## src/rtl/i2c_target.sv

```systemverilog
// I2C target endpoint: synchronises SCL/SDA, detects START/STOP, matches a 7-bit address,
// streams written bytes out on rx_* and serves read bytes fetched from tx_*.
module i2c_target #(
    parameter logic [6:0] ADDR     = 7'h42,
    parameter int         HOLD_CYC = 4
) (
    input  logic       clk,
    input  logic       rst,
    input  logic       scl_in,
    input  logic       sda_in,
    output logic       sda_oe,
    output logic [7:0] rx_data,
    output logic       rx_valid,
    input  logic [7:0] tx_data,
    output logic       tx_req,
    output logic       busy
);
    localparam int            HW        = $clog2(HOLD_CYC + 1);
    localparam logic [HW-1:0] HOLD_LOAD = HW'(HOLD_CYC);

    localparam logic [2:0] S_IDLE      = 3'd0;
    localparam logic [2:0] S_ADDR      = 3'd1;
    localparam logic [2:0] S_ADDR_ACK  = 3'd2;
    localparam logic [2:0] S_WR_BYTE   = 3'd3;
    localparam logic [2:0] S_WR_ACK    = 3'd4;
    localparam logic [2:0] S_RD_BYTE   = 3'd5;
    localparam logic [2:0] S_RD_ACK    = 3'd6;
    localparam logic [2:0] S_WAIT_STOP = 3'd7;

    logic [2:0]    scl_sync_q, scl_sync_d;
    logic [2:0]    sda_sync_q, sda_sync_d;
    logic [2:0]    state_q, state_d;
    logic [3:0]    bit_cnt_q, bit_cnt_d;
    logic [7:0]    shift_q, shift_d;
    logic          rw_q, rw_d;
    logic          sda_oe_q, sda_oe_d;
    logic          pend_q, pend_d;
    logic [HW-1:0] hold_cnt_q, hold_cnt_d;
    logic [7:0]    rx_data_q, rx_data_d;
    logic          rx_valid_q, rx_valid_d;
    logic          busy_q, busy_d;

    logic scl_s, scl_h, sda_s, sda_h;
    logic start_det, stop_det, scl_rise, scl_fall;

    always_comb begin
        scl_sync_d = {scl_sync_q[1:0], scl_in};
        sda_sync_d = {sda_sync_q[1:0], sda_in};
        scl_s      = scl_sync_q[1];
        scl_h      = scl_sync_q[2];
        sda_s      = sda_sync_q[1];
        sda_h      = sda_sync_q[2];
        start_det  = scl_s & scl_h & sda_h & ~sda_s;
        stop_det   = scl_s & scl_h & ~sda_h & sda_s;
        // A START/STOP on the same clk as an SCL edge takes precedence over the edge.
        scl_rise   = scl_s & ~scl_h & ~start_det & ~stop_det;
        scl_fall   = ~scl_s & scl_h & ~start_det & ~stop_det;
    end

    always_comb begin
        state_d    = state_q;
        bit_cnt_d  = bit_cnt_q;
        shift_d    = shift_q;
        rw_d       = rw_q;
        sda_oe_d   = sda_oe_q;
        pend_d     = pend_q;
        hold_cnt_d = hold_cnt_q;
        rx_data_d  = rx_data_q;
        rx_valid_d = 1'b0;
        busy_d     = busy_q;
        tx_req     = 1'b0;

        // Every SDA change requested at an SCL edge is applied HOLD_CYC clk later.
        if (hold_cnt_q != '0) begin
            hold_cnt_d = hold_cnt_q - HW'(1);
            if (hold_cnt_q == HW'(1)) begin
                sda_oe_d = pend_q;
            end
        end

        if (stop_det) begin
            state_d    = S_IDLE;
            bit_cnt_d  = 4'd0;
            sda_oe_d   = 1'b0;
            hold_cnt_d = '0;
            busy_d     = 1'b0;
        end else if (start_det) begin
            state_d    = S_ADDR;
            bit_cnt_d  = 4'd0;
            pend_d     = 1'b0;
            hold_cnt_d = HOLD_LOAD;
        end else begin
            case (state_q)
                S_ADDR: begin
                    if (scl_rise && bit_cnt_q < 4'd8) begin
                        shift_d   = {shift_q[6:0], sda_s};
                        bit_cnt_d = bit_cnt_q + 4'd1;
                    end else if (scl_fall && bit_cnt_q == 4'd8) begin
                        bit_cnt_d = 4'd0;
                        if (shift_q[7:1] == ADDR && shift_q[7:1] != 7'h00) begin
                            state_d    = S_ADDR_ACK;
                            rw_d       = shift_q[0];
                            busy_d     = 1'b1;
                            pend_d     = 1'b1;
                            hold_cnt_d = HOLD_LOAD;
                        end else begin
                            state_d = S_WAIT_STOP;
                            busy_d  = 1'b0;
                        end
                    end
                end
                S_ADDR_ACK: begin
                    if (scl_fall) begin
                        bit_cnt_d  = 4'd0;
                        hold_cnt_d = HOLD_LOAD;
                        if (rw_q) begin
                            tx_req  = 1'b1;
                            shift_d = tx_data;
                            pend_d  = ~tx_data[7];
                            state_d = S_RD_BYTE;
                        end else begin
                            pend_d  = 1'b0;
                            state_d = S_WR_BYTE;
                        end
                    end
                end
                S_WR_BYTE: begin
                    if (scl_rise && bit_cnt_q < 4'd8) begin
                        shift_d   = {shift_q[6:0], sda_s};
                        bit_cnt_d = bit_cnt_q + 4'd1;
                        if (bit_cnt_q == 4'd7) begin
                            rx_data_d  = {shift_q[6:0], sda_s};
                            rx_valid_d = 1'b1;
                        end
                    end else if (scl_fall && bit_cnt_q == 4'd8) begin
                        state_d    = S_WR_ACK;
                        pend_d     = 1'b1;
                        hold_cnt_d = HOLD_LOAD;
                    end
                end
                S_WR_ACK: begin
                    if (scl_fall) begin
                        state_d    = S_WR_BYTE;
                        bit_cnt_d  = 4'd0;
                        pend_d     = 1'b0;
                        hold_cnt_d = HOLD_LOAD;
                    end
                end
                S_RD_BYTE: begin
                    if (scl_fall) begin
                        hold_cnt_d = HOLD_LOAD;
                        if (bit_cnt_q == 4'd7) begin
                            state_d   = S_RD_ACK;
                            bit_cnt_d = 4'd0;
                            pend_d    = 1'b0;
                        end else begin
                            bit_cnt_d = bit_cnt_q + 4'd1;
                            shift_d   = {shift_q[6:0], 1'b0};
                            pend_d    = ~shift_q[6];
                        end
                    end
                end
                S_RD_ACK: begin
                    // bit_cnt doubles as the "initiator ACKed" flag between the rise and fall.
                    if (scl_rise) begin
                        if (sda_s) begin
                            state_d    = S_WAIT_STOP;
                            sda_oe_d   = 1'b0;
                            hold_cnt_d = '0;
                            busy_d     = 1'b0;
                        end else begin
                            bit_cnt_d = 4'd1;
                        end
                    end else if (scl_fall && bit_cnt_q == 4'd1) begin
                        tx_req     = 1'b1;
                        shift_d    = tx_data;
                        pend_d     = ~tx_data[7];
                        hold_cnt_d = HOLD_LOAD;
                        bit_cnt_d  = 4'd0;
                        state_d    = S_RD_BYTE;
                    end
                end
                default: ;
            endcase
        end
    end

    always_ff @(posedge clk) begin
        if (rst) begin
            scl_sync_q <= 3'b111;
            sda_sync_q <= 3'b111;
            state_q    <= S_IDLE;
            bit_cnt_q  <= 4'd0;
            shift_q    <= 8'h00;
            rw_q       <= 1'b0;
            sda_oe_q   <= 1'b0;
            pend_q     <= 1'b0;
            hold_cnt_q <= '0;
            rx_data_q  <= 8'h00;
            rx_valid_q <= 1'b0;
            busy_q     <= 1'b0;
        end else begin
            scl_sync_q <= scl_sync_d;
            sda_sync_q <= sda_sync_d;
            state_q    <= state_d;
            bit_cnt_q  <= bit_cnt_d;
            shift_q    <= shift_d;
            rw_q       <= rw_d;
            sda_oe_q   <= sda_oe_d;
            pend_q     <= pend_d;
            hold_cnt_q <= hold_cnt_d;
            rx_data_q  <= rx_data_d;
            rx_valid_q <= rx_valid_d;
            busy_q     <= busy_d;
        end
    end

    assign sda_oe   = sda_oe_q;
    assign rx_data  = rx_data_q;
    assign rx_valid = rx_valid_q;
    assign busy     = busy_q;

endmodule

```

## config.mk

```make
export PLATFORM = ihp-sg13g2
export DESIGN_NAME = i2c_target
export DESIGN_NICKNAME = d
export VERILOG_FILES = /design/src/rtl/i2c_target.sv
export SDC_FILE = /design/constraint.sdc
export NUM_CORES = 1
export LEC_CHECK = 0
export BUFFER_PORTS_ARGS = -buffer_cell sg13g2_buf_1
export CORE_MARGIN = 20
export CORE_UTILIZATION = 60
export CTS_BUF_LIST = sg13g2_buf_8
export CTS_CLUSTER_DIAMETER = 60
export DETAILED_ROUTE_END_ITERATION = 7
export PLACE_DENSITY = 0.82
export SYNTH_ARGS = -nofsm -noshare
export SYNTH_HDL_FRONTEND = slang
export SYNTH_SLANG_ARGS = --single-unit
```

## constraint.sdc

```tcl
create_clock -name clk -period 1.52 [get_ports clk]
set_input_delay 0.304 -clock clk [delete_from_list [all_inputs] [get_ports clk]]
set_output_delay 0.304 -clock clk [all_outputs]
set_load 0.005 [all_outputs]
```

**Word level (Yosys, flattened, before mapping)**

Index checks and enable logic that the tools add are counted.

- Add/subtract/negate cells: 2
- Multipliers: 0
- Div/mod/pow operators: 0
- Magnitude comparators: 1
- Equality and inequality tests: 45
- Shift-type cells: 0
- Multiplexer cells: 79
- Bitwise logic cells: 21
- Reduce and logical (&&, ||, !) cells: 25

Operators with widths:

| operator | count |
|---|---|
| $mux W3 | 24 |
| $mux W8 | 7 |
| $ne A3 B3 Y1 const B | 15 |
| $mux W4 | 9 |
| $mux W1 | 32 |
| $pmux W8 S4 | 1 |
| $ne A2 B2 Y1 const B | 15 |
| $reduce_and A11 Y1 | 2 |
| $pmux W4 S5 | 1 |
| $pmux W3 S6 | 1 |
| $reduce_bool A7 Y1 | 2 |
| $pmux W3 S4 | 1 |
| $reduce_and A12 Y1 | 1 |
| $reduce_and A6 Y1 | 2 |
| $and A1 B1 Y1 | 11 |
| $not A1 Y1 | 10 |
| $reduce_and A10 Y1 | 1 |
| $eq A3 B3 Y1 const B | 3 |
| $ne A4 B4 Y1 const B | 2 |
| $eq A7 B7 Y1 const B | 1 |
| $reduce_and A7 Y1 | 1 |
| $eq A3 B1 Y1 const B | 2 |
| $eq A3 B2 Y1 const B | 2 |
| $pmux W1 S6 | 1 |
| 18 further kinds | 26 |

- Register bits after elaboration: 37
- Latch bits: 0
- Memory bits (writable): 0
- ROM bits: 0
- Logic and storage cells: 187
- Memories: 0

**Logic depth before layout (Yosys ltp)**

Gate-level depths: netlist (run 1).

- Depth in word-level cells: 12
- Gate-level depth with buffers: 9
- Depth with buffers taken out: 6

**Worst setup path after synthesis (run 1)**

OpenSTA, ideal clock, no wires.

- Path type: flip-flop to flip-flop
- Start point: reg scl_sync_q[1]
- End point: reg shift_q[6]
- Setup time: 0.129 ns
- Arrival time: 1.157 ns
- Data required time: 1.391 ns
- Path slack: 0.234 ns
- Cell stages (with the launch flop): 9
- Buffers on the path: 2
- Path through: dfrbpq_1 -> nand2b_2 -> nor4_2 -> a22oi_1 -> a221oi_1 -> buf_2 -> buf_8 -> nor2b_2 -> nor3_2

- Longest elaborated chain between the ends: 9

RTL lines:

| what | RTL line | source |
|---|---|---|
| start, declared | 30 | `logic [2:0] scl_sync_q, scl_sync_d;` |
| start signal, assigned | 203 | `scl_sync_q <= scl_sync_d;` |
| $and A1 B1 Y1 | 53, 54 |  |
| $and A1 B1 Y1 (2 in a row) | 53 | `start_det = scl_s & scl_h & sda_h & ~sda_s;` |
| $not A1 Y1 (no line) | -- |  |
| $and A1 B1 Y1, on equally long branches (2 in a row) | 57, 56 |  |
| $logic_and A1 B1 Y1, on equally long branches | 174, 95, 128 |  |
| $ne A2 B2 Y1 (no line) / $ne A2 B1 Y1 (equally long branches) | -- |  |
| $reduce_and A10 Y1 (no line) (*) | -- |  |
| end signal, assigned | 207 | `shift_q <= shift_d;` |
| end, declared | 34 | `logic [7:0] shift_q, shift_d;` |

Every way passes the cells marked *; elsewhere a longest branch is shown, timed or not.
A chain may end at the register's enable or synchronous reset.

**Worst setup path in the final report (run 1)**

- Start point: reg state_q[2]
- End point: reg shift_q[0]

- Longest elaborated chain between the ends: 4

RTL lines:

| what | RTL line | source |
|---|---|---|
| start, declared | 32 | `logic [2:0] state_q, state_d;` |
| start signal, assigned | 205 | `state_q <= state_d;` |
| $eq A3 B2 Y1 / $eq A3 B1 Y1 (equally long branches) | 93 | `case (state_q)` |
| $reduce_or A2 Y1 (no line) | -- |  |
| $ne A2 B1 Y1 (no line) / $reduce_bool A4 Y1 (equally long branches) | -- |  |
| $reduce_and A10 Y1 (no line) | -- |  |

Parallel ways exist; a longest one is shown, timed or not.

==> results.json, run 1 <==
{
  "drive_gt1_share_pct": 7.712,
  "vias_per_cell": 6.005,
  "grt-ovfl-total": 0,
  "power_frac_comb_pct": 6.9,
  "avgRoutedWirePerCell_um": 21.78,
  "ys_ff_latch": 37,
  "placed_cell_area_um2": 4745,
  "critPathCaptureType": "register",
  "boundaryPins": 24,
  "grt_pass1_wl_mm": 12.92,
  "drv_fanout": 0,
  "p_int_mw": 1.850,
  "synth_cell_type_count": 33,
  "cts_buffers": 9,
  "max_stage_delay_ns": 0.22,
  "nets": 400,
  "antenna-diode-count": 0,
  "crit_slowest_cell": "buf_1",
  "start_util_pct": 63.64,
  "synth_area_um2": 4195,
  "crit_required_ns": 1.56,
  "drt-metal2-wl_mm": 4.230,
  "via_count": 2336,
  "period_share_pct": 95.11,
  "clock_sinks": 37,
  "ys_seq_area_share_pct": 43.21,
  "cp_common_cell": "buf_1",
  "setup_viol": 0,
  "gp_congestion": 0.5552,
  "clockPowerShare_pct": 31.4,
  "drt_iter0_markers": 192,
  "powerDensity_nw_per_um2": 436.4,
  "finalHoldViolations": 0,
  "htree_levels": 3,
  "final-instance-count-excl-fill": 389,
  "skew_ns": 0.003341,
  "vdd_drop_max_uv": 4858,
  "nWellTaps": 0,
  "row_count": 21,
  "syn_to_final_growth_pct": 20.85,
  "cap_violations": 0,
  "critical_path_buf_inv_count": 3,
  "grt_pass1_vias": 2153,
  "crit_family": "buffers and inverters",
  "rr_startpoint": "state_q[2]$_SDFFE_PP0P_",
  "cp_cell_sequence": "buf_1, nand2_1, buf_1, nand2_1, buf_1, a22oi_1, a21oi_1, nor2b_1",
  "clkTransAtPathRegs_ns": 0.03,
  "crit_path_start_kind": "register",
  "period_minus_slack_ns": 1.446,
  "cp_max_fo": 8,
  "wl_mm": 8.474,
  "stdcell_area_um2": 5069,
  "min_from": "rx_data[1]$_SDFFE_PP0P_",
  "grt_max_degree": 9,
  "status": "completed",
  "antenna_left": 0,
  "p_sw_mw": 0.3619,
  "die_height_um": 123.6,
  "tightest_slew_ns": 0.3065,
  "metal4WireLength_um": 770,
  "die_w_um": 123.6,
  "tritoncts": "built",
  "core-area_um2": 6592,
  "p_leak_nw": 118.2,
  "seqPwrFrac_pct": 61.7,
  "syn_area_per_cell_um2": 14.62,
  "slew_headroom_pct": 87.78,
  "crit_path_start": "state_q[2]$_SDFFE_PP0P_",
  "swShare_pct": 16.36,
  "drc": 0,
  "root_buffer": "buf_8",
  "netlist_instances": 287,
  "metal3WireLength_mm": 3.369,
  "fmax_mhz": 691.7,
  "placed_cells": 367,
  "critPathArrivalTime_ns": 1.49,
  "yosys_warnings": 1,
  "clk-insertion-delay-late_ns": 0.17,
  "hpwl_mm": 6.246,
  "holdWs_ns": 0.2943,
  "drt-pass1-iter-count": 4,
  "hold_class": "register to register",
  "die-area_um2": 15280,
  "yosys_most_used_dff": "dfrbpq_1",
  "report.final.slew_viol_count": 0,
  "grt_antenna_before_repair": 0,
  "port_buffers": 23,
  "grt_use_total_pct": 7.434,
  "critPathKind": "register to register",
  "cts_max_path_buffers": 2
}
[worst min-delay path, stage by stage (launching register included)]
cell and delay [ns]:
dfrbpq_1 0.17, nand2_1 0.03, a21oi_1 0.05
[through the flow]
stage | setup WS (ns) | power (mW) | util (%) | setup TNS (ns)
2_1_floorplan | 0.2340 | 1.484 | - | 0
3_3_place_gp | 0.1295 | 1.513 | 71.98 | 0
3_5_place_dp | 0.04224 | 1.518 | 71.98 | 0
4_1_cts | 0.04718 | 2.215 | 75.56 | 0
5_1_grt | -0.009599 | 2.276 | 76.91 | -0.009599
6_report | 0.07427 | 2.212 | 76.91 | 0
[area by class of cell]
type	count	area, um^2
Clock inverter	3	16.33
Clock buffer	9	212.3
Multi-Input combinational cell	220	2152
Tie cell	37	268.5
Inverter	11	59.88
Fill cell	305	1522
Timing Repair Buffer	72	540.7
Sequential cell	37	1820
[synthesized netlist by cell type (2+ instances only)]
| cell type | count | share of area [%] |
|---|---|---|
| dfrbpq_1 | 37 | 43 |
| buf_1 | 11 | 1.9 |
| and3_1 | 3 | 0.91 |
| o21ai_1 | 16 | 3.5 |
| inv_1 | 11 | 1.4 |
| nand2b_1 | 11 | 2.4 |
| nand3b_1 | 2 | 0.61 |
| a21oi_1 | 30 | 6.5 |
| a22oi_1 | 8 | 2.1 |
| nor2_1 | 29 | 5.0 |
| nor3_1 | 13 | 2.8 |
| nor3_2 | 7 | 2.7 |
| nand3_1 | 7 | 1.5 |
| nor2b_1 | 15 | 3.2 |
| and2_1 | 2 | 0.43 |
| a221oi_1 | 6 | 2.1 |
| nand2_1 | 33 | 5.7 |
| or2_1 | 11 | 2.4 |
| mux2_1 | 9 | 3.9 |
| nor4_1 | 3 | 0.78 |
| a21o_1 | 5 | 1.5 |
| nand4_1 | 3 | 0.78 |
| buf_2 | 5 | 1.1 |
[registers in the layout, indices dropped and copies added, names as in the netlist]
| register | count |
|---|---|
| state_q | 3 |
| sda_sync_q | 3 |
| pend_q | 1 |
| hold_cnt_q | 3 |
| rx_data | 8 |
| scl_sync_q | 3 |
| rx_valid | 1 |
| rw_q | 1 |
| busy | 1 |
| bit_cnt_q | 4 |
| shift_q | 8 |
| sda_oe | 1 |
[metal layers]
| layer | vias to the layer above | part of all wire (%) | GRT usage, % |
|---|---|---|---|
| Metal5 | - | 1.2 | 0 |
| Metal4 | 12 | 9.1 | 0.3672 |
| Metal3 | 139 | 40 | 10.97 |
| Metal2 | 1000 | 50 | 19.52 |
| Metal1 | 1185 | - | - |
[final timing paths]
check	depth (start not counted)	endpoint	slack, ns
max reg2reg	8	shift_q[0]$_SDFFE_PP0P_	0.07
max	8	shift_q[0]$_SDFFE_PP0P_	0.07
min	2	rx_data[1]$_SDFFE_PP0P_	0.29
min reg2reg	2	rx_data[1]$_SDFFE_PP0P_	0.29
[cell usage in the layout (no fill, tap or decap), types with 2 or more instances in the layout]
master and n:
nor2_1 29, a21o_1 5, o21ai_1 16, a21oi_1 30
buf_8 9, nand3_1 7, a22oi_1 8, and2_1 2
mux2_1 9, buf_2 6, dfrbpq_1 33, nand4_1 3
nor4_1 3, or2_1 11, a221oi_1 6, nand3b_1 2
nor3_1 13, nand2b_1 11, and3_1 3, nand2_1 33
inv_1 14, nor2b_1 15, dfrbpq_2 4, nor3_2 7
buf_1 65, tiehi 37
[timing repair]
action / CTS / global route
endpoints found under the setup margin: 1 / 14
pin swaps: 1 / 6
resized for setup: 0 / 9
gates cloned: 0 / 0
hold buffers: 0 / 0
setup buffers: 1 / 9
[power groups by stage]
stage / combinational (mW) / sequential [mW] / clock (mW)
floorplan: 0.120 / 1.36 / 0
global placement: 0.139 / 1.37 / 0
detailed placement: 0.143 / 1.37 / 0
CTS: 0.144 / 1.36 / 0.706
global route: 0.168 / 1.37 / 0.740
finish: 0.153 / 1.37 / 0.694
[cell families after synthesis]
group	count (synthesis)	synth area share, %
xor+xnor	2	0.6921
buf+inv	29	5.320
flops	37	43.21
simple gates	144	31.10
mux	9	3.893
compound gates	65	15.61
other cells	1	0.1730
(Power assumes the default switching activity.)
==> run 2, diff against run 1 <==
- PLACE_DENSITY: 0.82 -> 0.83
==> run 2 against run 1 <==
Against the previous run:
- core utilization fell by 1.6 points
- sequential power barely moved
- flip-flop and latch count did not move
- die area did not move
- cell count fell by 2.8%
- global-route usage fell by 0.23 points
- first-iteration DRC count fell by 28%
- largest cell class unchanged
- largest power group unchanged
==> results.json, run 2 (same netlist as run 1, synthesis figures left out) <==
{
  "nFillCells": 313,
  "grt_pass1_vias": 2234,
  "tritoncts": "built",
  "crit_slowest_cell": "dfrbpq_1",
  "gp_congestion": 0.5010,
  "nets": 389,
  "min_path_cells": 1,
  "p_total_mw": 2.202,
  "crit_path_start_kind": "register",
  "antenna_left": 0,
  "row_count": 21,
  "period_minus_slack_ns": 1.466,
  "crit_required_ns": 1.22,
  "root_buffer": "buf_8",
  "status": "completed",
  "die_w_um": 123.6,
  "hold_class": "register to register",
  "antenna-diode-count": 0,
  "p_leak_nw": 123.7,
  "holdWs_ns": 0.2825,
  "cts_setup_buffers": 0,
  "placed_cells": 364,
  "grt_antenna_before_repair": 0,
  "drt-pass1-iter-count": 4,
  "worstRegToRegCells": 7,
  "cts_buffers": 9,
  "nWellTaps": 0,
  "critPathCaptureType": "output pin",
  "tightest_slew_ns": 0.2811,
  "cp_max_fo": 7,
  "clkTransAtPathRegs_ns": 0.03,
  "drv_fanout": 0,
  "cap_violations": 0,
  "final-instance-count-excl-fill": 378,
  "vdd_drop_max_uv": 3892,
  "drt_iter0_markers": 139,
  "htree_levels": 3,
  "critical_path_buf_inv_count": 2,
  "cp.depth": 6,
  "drive_gt1_share_pct": 5.291,
  "finalHoldViolations": 0,
  "critPathArrivalTime_ns": 1.16,
  "clk-insertion-delay-late_ns": 0.17,
  "boundaryPins": 24,
  "vias_per_cell": 5.839,
  "grt_pass1_wl_mm": 12.87,
  "final_common_cell": "buf_1",
  "clock_sinks": 37,
  "start_util_pct": 63.64,
  "die-area_um2": 15280,
  "crit_family": "simple AND/OR/NAND/NOR gates",
  "grt_use_total_pct": 7.204,
  "cp_cell_sequence": "nand2b_2, nor4_2, buf_2, a22oi_1, nor2_1, buf_1",
  "report.final.slew_viol_count": 0,
  "critPathKind": "register to output pin",
  "die_height_um": 123.6,
  "max_stage_delay_ns": 0.22,
  "syn_to_final_growth_pct": 18.38,
  "via_count": 2207,
  "drc": 0,
  "layout_common_cells": "buf_1 (60), dfrbpq_1 (37), tiehi (37), nand2_1 (33), a21oi_1 (30)",
  "cts_max_path_buffers": 2,
  "wl_mm": 7.785,
  "skew_ns": 0.003325,
  "postCtsResizedCells": 0,
  "hpwl_mm": 6.065,
  "port_buffers": 23,
  "setup-tns-final_ns": 0,
  "avgRoutedWirePerCell_um": 20.60,
  "grt_max_degree": 9,
  "powerDensity_nw_per_um2": 443.4,
  "core-area_um2": 6592,
  "fmax_mhz": 682.0,
  "setup_viol": 0,
  "grt-ovfl-total": 0,
  "period_share_pct": 96.47,
  "cts_hold_buf": 0,
  "slew_headroom_pct": 88.79
}
run 2: cell types whose count changed in the layout (fill, tap and decap cells not counted), sizes merged:
cell,previous run,this run
buf,81,70
run 2: metal layers:
layer	wire (um)	vias up	track usage, %	share of wire, %
Metal2	4174	960	19.19	54
Metal1	-	1167	-	-
Metal3	3129	80	10.47	40
Metal5	0	-	0	0
Metal4	481	0	0.3060	6.2
run 2: power breakdown:
group / total, mW / internal [mW] / switching, mW
Combinational: 0.148 / 0.0645 / 0.0838
Clock: 0.691 / 0.440 / 0.251
Sequential: 1.36 / 1.34 / 0.0194
Total: 2.20 / 1.85 / 0.354
run 2: cell type report:
cell class,count,area (um^2),share of cell area (%)
timing repair buffer,61,444.5,8.951
clock buffer,9,212.3,4.275
clock inverter,3,16.33,0.3288
inverter,11,59.88,1.206
sequential,37,1813,36.50
multi-input combinational,220,2152,43.33
tie,37,268.5,5.407
run 2: worst register-to-register path, stage delays in order (launching register included):
cell	delay (ns)
dfrbpq_1	0.22
nand2b_2	0.18
nor4_2	0.19
buf_2	0.15
o21ai_1	0.09
a221oi_1	0.23
mux2_1	0.22
nor2_1	0.06
run 2: per-stage QoR:
stage	setup WS (ns)	instance area (um^2)	util [%]
2_1_floorplan	0.2340	4456	-
3_3_place_gp	0.1440	4721	71.62
3_5_place_dp	0.05228	4721	71.62
4_1_cts	0.02741	4950	75.09
5_1_grt	-0.009964	4966	75.34
6_report	0.05371	4966	75.34
run 2: final timing paths:
path | end | from | slack [ns]
max | tx_req | scl_sync_q[1]$_SDFF_PP1_ | 0.05
min | sda_sync_q[1]$_SDFF_PP1_ | sda_sync_q[0]$_SDFF_PP1_ | 0.28
max reg2reg | state_q[2]$_SDFFE_PP0P_ | scl_sync_q[1]$_SDFF_PP1_ | 0.06
min reg2reg | sda_sync_q[1]$_SDFF_PP1_ | sda_sync_q[0]$_SDFF_PP1_ | 0.28
